### src/rtl/mc_control_fsm.sv
// Multicycle MIPS control sequencer: one state per datapath phase, with memory
// ready handshake, wait timeout, external stall and illegal-opcode trapping.
module mc_control_fsm #(
  parameter int OP_W         = 6,
  parameter int ALUOP_W      = 3,
  parameter int MEM_WAIT_MAX = 15
) (
  input  logic               clk,
  input  logic               rst,
  input  logic [OP_W-1:0]    opCode,
  input  logic               zero,
  input  logic               mem_ready,
  input  logic               stall,
  output logic               PCWrite,
  output logic               PCWriteCond,
  output logic               IorD,
  output logic               MemRead,
  output logic               MemWrite,
  output logic               IRWrite,
  output logic               MemToReg,
  output logic               RegDst,
  output logic               RegWrite,
  output logic               ALUSrcA,
  output logic [1:0]         ALUSrcB,
  output logic [1:0]         PCSource,
  output logic [ALUOP_W-1:0] ALUOP,
  output logic               illegal_op,
  output logic               mem_timeout,
  output logic [3:0]         state
);

  typedef enum logic [3:0] {
    IDLE     = 4'd0,
    FETCH    = 4'd1,
    DECODE   = 4'd2,
    EXEC_R   = 4'd3,
    EXEC_I   = 4'd4,
    MEM_ADDR = 4'd5,
    MEM_RD   = 4'd6,
    MEM_WB   = 4'd7,
    MEM_WR   = 4'd8,
    REG_WB   = 4'd9,
    BRANCH   = 4'd10,
    JUMP     = 4'd11,
    TRAP     = 4'd12
  } state_t;

  // Decoded per-state controls; fetch marks the ready-qualified IRWrite/PCWrite.
  typedef struct packed {
    logic               pc_write;
    logic               fetch;
    logic               pc_write_cond;
    logic               iord;
    logic               mem_read;
    logic               mem_write;
    logic               mem_to_reg;
    logic               reg_dst;
    logic               reg_write;
    logic               alu_src_a;
    logic [1:0]         alu_src_b;
    logic [1:0]         pc_source;
    logic [ALUOP_W-1:0] alu_op;
  } ctrl_t;

  localparam logic [OP_W-1:0] OP_RTYPE = OP_W'(6'b000000);
  localparam logic [OP_W-1:0] OP_ADDI  = OP_W'(6'b001000);
  localparam logic [OP_W-1:0] OP_SLTI  = OP_W'(6'b001010);
  localparam logic [OP_W-1:0] OP_ANDI  = OP_W'(6'b001100);
  localparam logic [OP_W-1:0] OP_ORI   = OP_W'(6'b001101);
  localparam logic [OP_W-1:0] OP_LW    = OP_W'(6'b100011);
  localparam logic [OP_W-1:0] OP_SW    = OP_W'(6'b101011);
  localparam logic [OP_W-1:0] OP_BEQ   = OP_W'(6'b000100);
  localparam logic [OP_W-1:0] OP_J     = OP_W'(6'b000010);

  localparam logic [ALUOP_W-1:0] ALU_FUNCT = ALUOP_W'(3'b000);
  localparam logic [ALUOP_W-1:0] ALU_ADD   = ALUOP_W'(3'b010);
  localparam logic [ALUOP_W-1:0] ALU_SUB   = ALUOP_W'(3'b110);
  localparam logic [ALUOP_W-1:0] ALU_AND   = ALUOP_W'(3'b011);
  localparam logic [ALUOP_W-1:0] ALU_OR    = ALUOP_W'(3'b001);
  localparam logic [ALUOP_W-1:0] ALU_SLT   = ALUOP_W'(3'b111);

  localparam int              CNT_W     = 16;
  localparam logic [CNT_W-1:0] WAIT_LAST = CNT_W'(MEM_WAIT_MAX - 1);

  state_t            state_q;
  state_t            state_n;
  ctrl_t             ctrl_q;
  logic [CNT_W-1:0]  wait_cnt;
  logic              waiting;
  logic              timeout_hit;
  logic              unused_zero;

  // Branch resolution happens in the datapath (PCWriteCond & zero).
  assign unused_zero = zero;

  function automatic ctrl_t decode_ctrl(input state_t s, input logic [OP_W-1:0] op);
    ctrl_t c;
    c = '0;
    case (s)
      FETCH: begin
        c.fetch     = 1'b1;
        c.mem_read  = 1'b1;
        c.alu_src_b = 2'b01;
        c.alu_op    = ALU_ADD;
      end
      DECODE: begin
        c.alu_src_b = 2'b11;
        c.alu_op    = ALU_ADD;
      end
      EXEC_R: begin
        c.alu_src_a = 1'b1;
        c.alu_op    = ALU_FUNCT;
      end
      EXEC_I: begin
        c.alu_src_a = 1'b1;
        c.alu_src_b = 2'b10;
        case (op)
          OP_SLTI: c.alu_op = ALU_SLT;
          OP_ANDI: c.alu_op = ALU_AND;
          OP_ORI:  c.alu_op = ALU_OR;
          default: c.alu_op = ALU_ADD;
        endcase
      end
      REG_WB: begin
        c.reg_write = 1'b1;
        c.reg_dst   = (op == OP_RTYPE);
      end
      MEM_ADDR: begin
        c.alu_src_a = 1'b1;
        c.alu_src_b = 2'b10;
        c.alu_op    = ALU_ADD;
      end
      MEM_RD: begin
        c.mem_read = 1'b1;
        c.iord     = 1'b1;
      end
      MEM_WB: begin
        c.reg_write  = 1'b1;
        c.mem_to_reg = 1'b1;
      end
      MEM_WR: begin
        c.mem_write = 1'b1;
        c.iord      = 1'b1;
      end
      BRANCH: begin
        c.alu_src_a     = 1'b1;
        c.alu_op        = ALU_SUB;
        c.pc_write_cond = 1'b1;
        c.pc_source     = 2'b01;
      end
      JUMP: begin
        c.pc_write  = 1'b1;
        c.pc_source = 2'b10;
      end
      default: c = '0;
    endcase
    return c;
  endfunction

  assign waiting = ((state_q == FETCH) || (state_q == MEM_RD) || (state_q == MEM_WR))
                   && !mem_ready;

  always_comb begin
    state_n     = state_q;
    timeout_hit = 1'b0;
    case (state_q)
      IDLE:     state_n = FETCH;
      FETCH:    if (mem_ready) state_n = DECODE;
      DECODE: begin
        case (opCode)
          OP_RTYPE:                          state_n = EXEC_R;
          OP_ADDI, OP_SLTI, OP_ANDI, OP_ORI: state_n = EXEC_I;
          OP_LW, OP_SW:                      state_n = MEM_ADDR;
          OP_BEQ:                            state_n = BRANCH;
          OP_J:                              state_n = JUMP;
          default:                           state_n = TRAP;
        endcase
      end
      EXEC_R, EXEC_I: state_n = REG_WB;
      MEM_ADDR: state_n = (opCode == OP_LW) ? MEM_RD : MEM_WR;
      MEM_RD:   if (mem_ready) state_n = MEM_WB;
      MEM_WR:   if (mem_ready) state_n = FETCH;
      MEM_WB, REG_WB, BRANCH, JUMP: state_n = FETCH;
      TRAP:     state_n = TRAP;
      default:  state_n = IDLE;
    endcase
    // The final wait cycle diverts to TRAP instead of counting further.
    if (waiting && (MEM_WAIT_MAX != 0) && (wait_cnt == WAIT_LAST)) begin
      state_n     = TRAP;
      timeout_hit = 1'b1;
    end
  end

  // Controls are registered alongside the state so they change only at edges.
  always_ff @(posedge clk) begin
    if (rst) begin
      state_q     <= IDLE;
      ctrl_q      <= '0;
      wait_cnt    <= '0;
      illegal_op  <= 1'b0;
      mem_timeout <= 1'b0;
    end else if (!stall) begin
      state_q <= state_n;
      ctrl_q  <= decode_ctrl(state_n, opCode);
      if (waiting && (state_n == state_q)) wait_cnt <= wait_cnt + CNT_W'(1);
      else                                 wait_cnt <= '0;
      if (timeout_hit) mem_timeout <= 1'b1;
      if ((state_q == DECODE) && (state_n == TRAP)) illegal_op <= 1'b1;
    end
  end

  // Stall masks every read/write enable; mux selects pass through untouched.
  assign PCWrite     = !stall && (ctrl_q.pc_write || (ctrl_q.fetch && mem_ready));
  assign IRWrite     = !stall && ctrl_q.fetch && mem_ready;
  assign PCWriteCond = !stall && ctrl_q.pc_write_cond;
  assign MemRead     = !stall && ctrl_q.mem_read;
  assign MemWrite    = !stall && ctrl_q.mem_write;
  assign RegWrite    = !stall && ctrl_q.reg_write;
  assign IorD        = ctrl_q.iord;
  assign MemToReg    = ctrl_q.mem_to_reg;
  assign RegDst      = ctrl_q.reg_dst;
  assign ALUSrcA     = ctrl_q.alu_src_a;
  assign ALUSrcB     = ctrl_q.alu_src_b;
  assign PCSource    = ctrl_q.pc_source;
  assign ALUOP       = ctrl_q.alu_op;
  assign state       = state_q;

endmodule

### config.mk
export PLATFORM = asap7
export DESIGN_NAME = mc_control_fsm
export DESIGN_NICKNAME = d
export VERILOG_FILES = /design/src/rtl/mc_control_fsm.sv
export SDC_FILE = /design/constraint.sdc
export NUM_CORES = 1
export LEC_CHECK = 0
export BUFFER_PORTS_ARGS = -buffer_cell BUFx2_ASAP7_75t_R
export CORE_MARGIN = 1
export CORE_UTILIZATION = 50
export CORNER = BC
export CTS_CLUSTER_DIAMETER = 15
export DETAILED_ROUTE_END_ITERATION = 8
export PLACE_DENSITY = 0.71
export SLEW_MARGIN = 20
export SYNTH_ARGS = -nofsm -noshare
export SYNTH_HDL_FRONTEND = slang
export SYNTH_SLANG_ARGS = --single-unit
### constraint.sdc
# times in ps, capacitances in fF
create_clock -name clk -period 420 [get_ports clk]
set_clock_uncertainty 5 [all_clocks]
set_input_delay 21 -clock clk [delete_from_list [all_inputs] [get_ports clk]]
set_output_delay 21 -clock clk [all_outputs]
set_load 1 [all_outputs]
==> results by group, run 1 <==
Timing
  • WHS: 11.1 ps
  • Hold Vio Cnt, Final: 0
  • Worst slew pin tran: 143 ps
  • Setup TNS: 0 ps
  • Maximum clock rate: 3240 MHz
  • RSZ-0062 raised after global routing: no
  • Slew margin rel.: 55.3%
  • Number of setup violations in the final report: 0
  • Post-route minimum period: 309 ps
  • Max Slew Vio Count: 0
  • Setup ws final: 111 ps
  • Fin crit share: 73.6%

Synth
  • Area leader, netlist: DFFHQNx1
  • Cell Area, Synth: 33.8 sq um
  • Adder-cell share of the synthesized area: 0%
  • Synthesis-stage register bit count: 37
  • Main combinational cell family by area after synthesis: simple AND/OR/NAND/NOR gates
  • Area share of the leading cell type in the synthesized netlist: 31.9%
  • Syn Area/Cell: 0.123 sq um
  • Synth cell types: 30
  • Count leader, synth: DFFHQNx1
  • Fraction of registers with async set/reset: 0%
  • Post-synthesis compound-gate area fraction: 25.7%
  • Post-synthesis simple-gate area fraction: 28.7%
  • Synthesized Nets: 286
  • Synth top area cells: DFFHQNx1 32%, OA211x2 6.2%, OA21x2 5.7%, AND3x1 4.9%, OR3x1 4.7%
  • Synth warnings: 1
  • Cells after synthesis: 275
  • Sequential area share after synthesis: 31.9%
  • Xor/xnor cell area share of the yosys netlist: 4.79%
  • Top post-synthesis cells by count: 37 x DFFHQNx1, 28 x INVx1, 20 x BUFx2
  • Main synth FF type: DFFHQNx1

Clocking
  • TritonCTS Buffers: 5
  • Post-CTS Setup Bufs: 0
  • Clk slew on worst S/H paths: 27 ps
  • H-tree Lvls: 2
  • CTS tree: built
  • CTS root buffer: BUFx2
  • CTS Sinks: 37
  • Worst-skew pair later-pin latency: 39 ps
  • CTS max path bufs: 2

Die
  • Boundary Pins: 34
  • Placeable Area: 66.0 sq um
  • Die width: 10.2 um
  • Cell Rows: 30
  • Die extent in y: 10.2 um
  • Initial Utilization: 51.1%
  • Die ar.: 104 sq um

Layout
  • Area occupied by multi-input gates: 20.0 sq um
  • Share of cells above drive strength 1: 38.5%
  • Fin area: 37.0 sq um
  • Nets: 306
  • Fillers: 381
  • Synthesis-to-finish area growth: 9.58%
  • Register area: 10.8 sq um
  • ANT cells: 0

Worst setup path
  • Slowest stage delay, CP: 63 ps
  • Setup crit start kind: register
  • Kind of critical path: reg2reg
  • Crit path buf inv count: 1
  • Crit path cell chain: INVx1 > AND4x1 > AO21x1 > OR2x2 > AO21x1 > AOI221x1 > OA211x2
  • WP data required: 454 ps
  • Setup crit end kind: register
  • Critical path fanouts, max: 16
  • Delay-heaviest family, CP: compound AO/OA/AOI/OAI gates
  • CP arrival: 343 ps
  • Crit-path slowest cell: DFFHQNx1
  • Critical path's most frequent cell: AO21x1

Global route
  • Total congestion overflow: 0
  • Gr usage total: 7.48%
  • Vias in the first global route: 2,276
  • First-pass GRT wire length: 1.01 mm
  • Largest net degree at the start of global routing: 44

Routing
  • Post-route ant nets: 0
  • Via/cell ratio: 6.91
  • Residual DRC: 0
  • Post-DR wirelength/cell: 1.68 um
  • Initial DRC Count: 83
  • DRT Pass-1 Iters: 4
  • Vias post-DR: 2,459
  • Routed wire length: 598 um

Run status
  • Status: complete, no violations

Power
  • Worst IR Drop VDD: 1.71 mV
  • Pwr Density: 7270 mW/mm^2
  • P_leak: 23.3 nW
  • Total power: 269 uW

Placement
  • RD Place Congestion: 0.551
  • DP Wirelength: 419 um
  • Area post-placement: 36.2 sq um
  • Post-place setup slack: 111 ps
  • Port Buf Inserts: 32

Run
  • Max_cap viols: 0

Min path
  • Hold WC Path Type: in2reg
## flip-flops by register name (all words and copies together), names as in the netlist
signal and cells:
ALUOP 3, ALUSrcA 1, ALUSrcB 2, IorD 1
MemToReg 1, PCSource 2, RegDst 1, ctrl_q 4
illegal_op 1, mem_timeout 1, state 4, wait_cnt 16
## power by group
part | leakage [nW] | total (mW) | internal [mW] | switching, mW
clock | 0.397 | 0.0727 | 0.0262 | 0.0465
sequential | 6.06 | 0.142 | 0.137 | 0.00512
combinational | 16.8 | 0.0541 | 0.0244 | 0.0297
total | 23.3 | 0.269 | 0.188 | 0.0813
## placed cells by master (no fill, tap or decap), types with 3 or more instances in the layout
master | netlist | layout
AND2x2 | 12 | 12
AND3x1 | 19 | 19
AND4x1 | 12 | 12
AND5x1 | 3 | 3
AO21x1 | 12 | 12
BUFx2 | 20 | 41
DFFHQNx1 | 37 | 37
INVx1 | 28 | 28
NAND2x1 | 10 | 10
NOR2x1 | 16 | 16
OA211x2 | 18 | 18
OA21x2 | 19 | 19
OA31x2 | 3 | 3
OAI21x1 | 9 | 9
OR2x2 | 7 | 7
OR3x1 | 18 | 18
OR5x1 | 5 | 5
XOR2x2 | 9 | 9
## routing by layer
layer / vias up / part of all wire [%] / global-route usage, % / routed length, um
M7: - / 0 / 0 / 0
M3: 104 / 44 / 13.2 / 264
M2: 1333 / 43 / 18.4 / 255
M4: 15 / 11 / 3.08 / 63
M6: 0 / 0 / 0 / 0
M5: 0 / 2.3 / 1.96 / 14
M1: 1007 / - / - / -
## cell type report
cell class / count / share of cell area, %
multi-input cells: 187 / 54.0
flip-flops and latches: 37 / 29.1
repair buffers: 36 / 7.13
well taps: 60 / 4.73
inverters: 28 / 3.31
clock buffers: 7 / 1.50
clock inverters: 1 / 0.197
## worst register-to-register path: cells and delay by family, from the launching register on
family	cells	stage delay, ps
AO/OA/AOI/OAI	4	144
AND/OR/NAND/NOR	2	56
flip-flops	1	63
buffers and inverters	1	41
## stage by stage
step	cells	utilization, %
6_report	356	56.0
5_1_grt	356	56.0
4_1_cts	356	56.0
3_5_place_dp	345	54.8
3_3_place_gp	345	54.8
2_1_floorplan	275	-
## cell families after synthesis
family	after synthesis
simple gates	105
compound gates	72
buf+inv	51
flops	37
xor+xnor	10
## final timing paths
kind | start | to | slack, ps | cells past startpoint
setup / recovery | state[1] | wait_cnt[2] | 111 | 7
hold / removal | rst | RegDst | 11 | 4
setup reg to reg | state[1] | wait_cnt[2] | 111 | 7
hold reg to reg | ctrl_q[8] | ctrl_q[8] | 39 | 1
## timing repair
| item | in CTS | in global routing |
|---|---|---|
| gates resized for setup | 0 | 0 |
| hold buffers | 3 | 0 |
| setup endpoints to repair | 0 | 0 |
| hold endpoints to repair | 3 | 0 |
No activity file was read; power rests on OpenSTA's default activity.
==> run 2, diff against run 1 <==
--- a/config.mk
+++ b/config.mk
@@ -5,13 +5,14 @@
 export SDC_FILE = /design/constraint.sdc
 export NUM_CORES = 1
 export LEC_CHECK = 0
+export ABC_AREA = 1
 export BUFFER_PORTS_ARGS = -buffer_cell BUFx2_ASAP7_75t_R
 export CORE_MARGIN = 1
 export CORE_UTILIZATION = 50
 export CORNER = BC
 export CTS_CLUSTER_DIAMETER = 15
 export DETAILED_ROUTE_END_ITERATION = 8
-export PLACE_DENSITY = 0.71
+export PLACE_DENSITY = 0.73
 export SLEW_MARGIN = 20
 export SYNTH_ARGS = -nofsm -noshare
 export SYNTH_HDL_FRONTEND = slang
==> constraint.sdc (replaced) <==
# times in ps, capacitances in fF
create_clock -name clk -period 280 [get_ports clk]
set_clock_uncertainty 5 [all_clocks]
set_input_delay 14 -clock clk [delete_from_list [all_inputs] [get_ports clk]]
set_output_delay 14 -clock clk [all_outputs]
set_load 1 [all_outputs]
==> run 2 against run 1 <==
Net effect: power grew 75%; critical path depth increased by 6; critical endpoint is now wait_cnt[15]; non-clock buffer count rose by 8; largest power group unchanged; utilization fell by 0.61 points; via count up 8.1%; sequential share of layout area decreased by 6.2 points; clock power rose by 51%; synthesized cell count increased by 28%; worst setup slack lost 95 ps; fmax grew 17%; synthesized area increased by 28%; combinational power increased to 2.7 times the previous value.
==> results by group, run 2 <==
Clocking
  • CTS root buffer: BUFx2
  • Clk slew on worst S/H paths: 27 ps (about the same)
  • CTS max path bufs: 2 (unchanged)
  • Worst-skew pair later-pin latency: 40 ps (about the same)
  • CTS Sinks: 37 (unchanged)
  • CTS tree: built
  • TritonCTS Buffers: 5 (unchanged)
  • H-tree Lvls: 2 (unchanged)

Power
  • Worst IR Drop VDD: 3.30 mV (+93%)
  • P_leak: 28.1 nW (+21%)
  • Pwr Density: 10,000 mW/mm^2 (+38%)
  • Seq pwr share: 45.5% (-7.4 points)
  • Power share of the clock group: 23.4% (-3.6 points)
  • Int Power: 300 uW (+59%)
  • Sw Share: 36.4% (+6.2 points)
  • Comb pwr share: 31.1% (+11 points)
  • Sw power: 171 uW (+110%)

Layout
  • Commonest cells after routing, fill and taps aside: 55 x INVx1, 52 x NAND2x1, 38 x BUFx2
  • Commonest non-fill, non-tap cell in the layout: INVx1
  • Synthesis-to-finish area growth: 8.67%
  • Max FFs per register: 16 (unchanged)
  • Fin area: 47.0 sq um (+27%)
  • Share of cells above drive strength 1: 30.0% (-8.5 points)
  • Nets: 393 (+28%)
  • Final core occ: 55.4% (-0.61 points)
  • ANT cells: 0 (unchanged)
  • Top reg by flops: wait_cnt

Synth
  • Synth top area cells: DFFHQNx1 25%, NAND2x1 11%, NOR2x1 7.3%, NOR3x2 6.7%, AOI21x1 5.7%
  • Count leader, synth: INVx1
  • Fraction of registers with async set/reset: 0% (unchanged)
  • Synth warnings: 1 (unchanged)
  • Sequential area share after synthesis: 24.9% (-7.0 points)
  • Synth cell types: 30 (unchanged)
  • Cells after synthesis: 353 (+28%)
  • Area share of the leading cell type in the synthesized netlist: 24.9% (-7.0 points)
  • Synthesized Nets: 364 (+27%)
  • Top post-synthesis cells by count: 55 x INVx1, 52 x NAND2x1, 37 x DFFHQNx1
  • Main synth FF type: DFFHQNx1
  • Cell Area, Synth: 43.2 sq um (+28%)
  • Area leader, netlist: DFFHQNx1
  • Synthesis-stage register bit count: 37 (unchanged)
  • Syn Area/Cell: 0.123 sq um (-0.28%)

Routing
  • Via/cell ratio: 5.89 (-15%)
  • Vias post-DR: 2,658 (+8.1%)
  • Residual DRC: 0 (unchanged)
  • Post-DR wirelength/cell: 1.49 um (-11%)
  • M4 WL post-DR: 43 um (-32%)
  • Routed wire length: 673 um (+13%)
  • Wl on M2: 294 um (+15%)
  • Initial DRC Count: 30 (-64%)
  • DRT Pass-1 Iters: 4 (unchanged)
  • Post-route ant nets: 0 (unchanged)
  • M3 Routed Length: 317 um (+20%)

Min path
  • Hold Path End: ALUOP[2]
  • Hold Path Cell Cnt: 2 (-2)
  • Hold wc startpoint: rst
  • Hold WC Path Type: in2reg

Worst setup path
  • Kind of critical path: reg2reg
  • CP startpoint: state[3]
  • R2R Setup Slk: 16 ps (-95 ps)
  • WP data required: 304 ps (-150 ps)
  • Setup crit start kind: register
  • CP arrival: 289 ps (-54 ps)
  • Critical path fanouts, max: 15 (-1)
  • Worst R2R Start: state[3]
  • Reg2Reg Depth: 13 (+6)
  • Worst R2R End: wait_cnt[15]
  • Setup crit end kind: register

Placement
  • RD Place Congestion: 0.507 (-8.1%)
  • Area post-placement: 46.2 sq um (+28%)
  • DP Wirelength: 531 um (+27%)
  • Post-place setup slack: 13.2 ps (-97.6 ps)
  • Port Buf Inserts: 32 (unchanged)

Run
  • Max_cap viols: 0 (unchanged)

Die
  • Boundary Pins: 34 (unchanged)
  • Die width: 11.3 um (+11%)
  • Die ar.: 128 sq um (+22%)
  • Cell Rows: 34 (+13%)
  • Placeable Area: 84.8 sq um (+28%)
  • Initial Utilization: 51.0% (-0.13 points)
  • Die extent in y: 11.3 um (+11%)

Global route
  • Vias in the first global route: 2,543 (+12%)
  • Largest net degree at the start of global routing: 26 (-41%)
  • First-pass GRT wire length: 1.14 mm (+14%)
  • Total congestion overflow: 0 (unchanged)
  • Gr usage total: 6.94% (-0.54 points)

Timing
  • Setup ws final: 15.7 ps (-95.2 ps)
  • Maximum clock rate: 3780 MHz (+17%)
  • Worst slew pin tran: 88.7 ps (-54.3 ps)
  • Number of setup violations in the final report: 0 (unchanged)
  • Hold Vio Cnt, Final: 0 (unchanged)
  • Setup TNS: 0 ps (unchanged)
  • Fin crit share: 94.4% (+21 points)
  • Slew margin rel.: 72.3% (+17 points)
  • Max Slew Vio Count: 0 (unchanged)
  • RSZ-0062 raised after global routing: no
  • Post-route minimum period: 264 ps (-44.8 ps)

Run status
  • Status: complete, no violations
==> run 2: how the worst max path moves through the flow <==
stage,to
floorplan,wait_cnt[0]
global placement,wait_cnt[0]
detailed placement,wait_cnt[4]
CTS,wait_cnt[5]
global route,wait_cnt[5]
finish,wait_cnt[15]
==> run 2: per-stage QoR <==
| stage | cells | total power, mW | hold WS (ps) |
|---|---|---|---|
| floorplan | 353 | 0.353 | 25.4 |
| CTS | 449 | 0.472 | 2.81 |
| detailed placement | 441 | 0.368 | 32.5 |
| finish | 451 | 0.471 | 4.08 |
| global placement | 441 | 0.367 | 33.0 |
| global route | 451 | 0.485 | 3.82 |
==> run 2: repair_timing <==
item                       4_1_cts  5_1_grt
gates resized for setup          0        1
hold buffers                     0        0
setup buffers                    0        2
setup endpoints to repair        0       15
==> run 2: routing by layer <==
metal | part of all wire, % | global-route usage, % | vias up
M4 | 6.4 | 2.10 | 16
M3 | 47 | 13.4 | 87
M6 | 0 | 0 | 0
M5 | 2.5 | 1.94 | 0
M7 | 0 | 0 | -
M1 | - | - | 1149
M2 | 44 | 16.4 | 1406
==> run 2: power groups by stage <==
stage	combinational, mW	clock, mW	sequential (mW)
floorplan	0.132	0	0.221
global route	0.153	0.117	0.215
detailed placement	0.145	0	0.223
CTS	0.145	0.112	0.215
global placement	0.144	0	0.223
finish	0.147	0.110	0.214
==> run 2: cell type report <==
class / instances / area, sq um
Clock buffer: 7 / 0.554
Fill cell: 477 / 37.8
Timing Repair Buffer: 44 / 3.44
Multi-Input combinational cell: 234 / 27.2
Inverter: 60 / 2.96
Tap cell: 68 / 1.98
Clock inverter: 1 / 0.0729
Sequential cell: 37 / 10.8
==> run 2: logic make-up (layout without fill, tap and decap cells) <==
logic type | Yosys count | after routing | share of synthesized area (%)
buf+inv | 82 | 112 | 12.2
compound gates | 61 | 61 | 15.8
xor+xnor | 10 | 10 | 3.71
flops | 37 | 37 | 24.9
simple gates | 163 | 163 | 43.3
==> run 2: critical path: stages (launching register included) <==
cell	delay, ps
DFFHQNx1	38
BUFx3	23
INVx8	9
NOR2x2	12
NAND2x2	18
NAND2x2	7
AOI21x1	19
NOR2x2	18
INVx3	10
NAND2x2	11
AOI21x1	16
AOI21x1	12
BUFx6f	25
NOR3x2	12
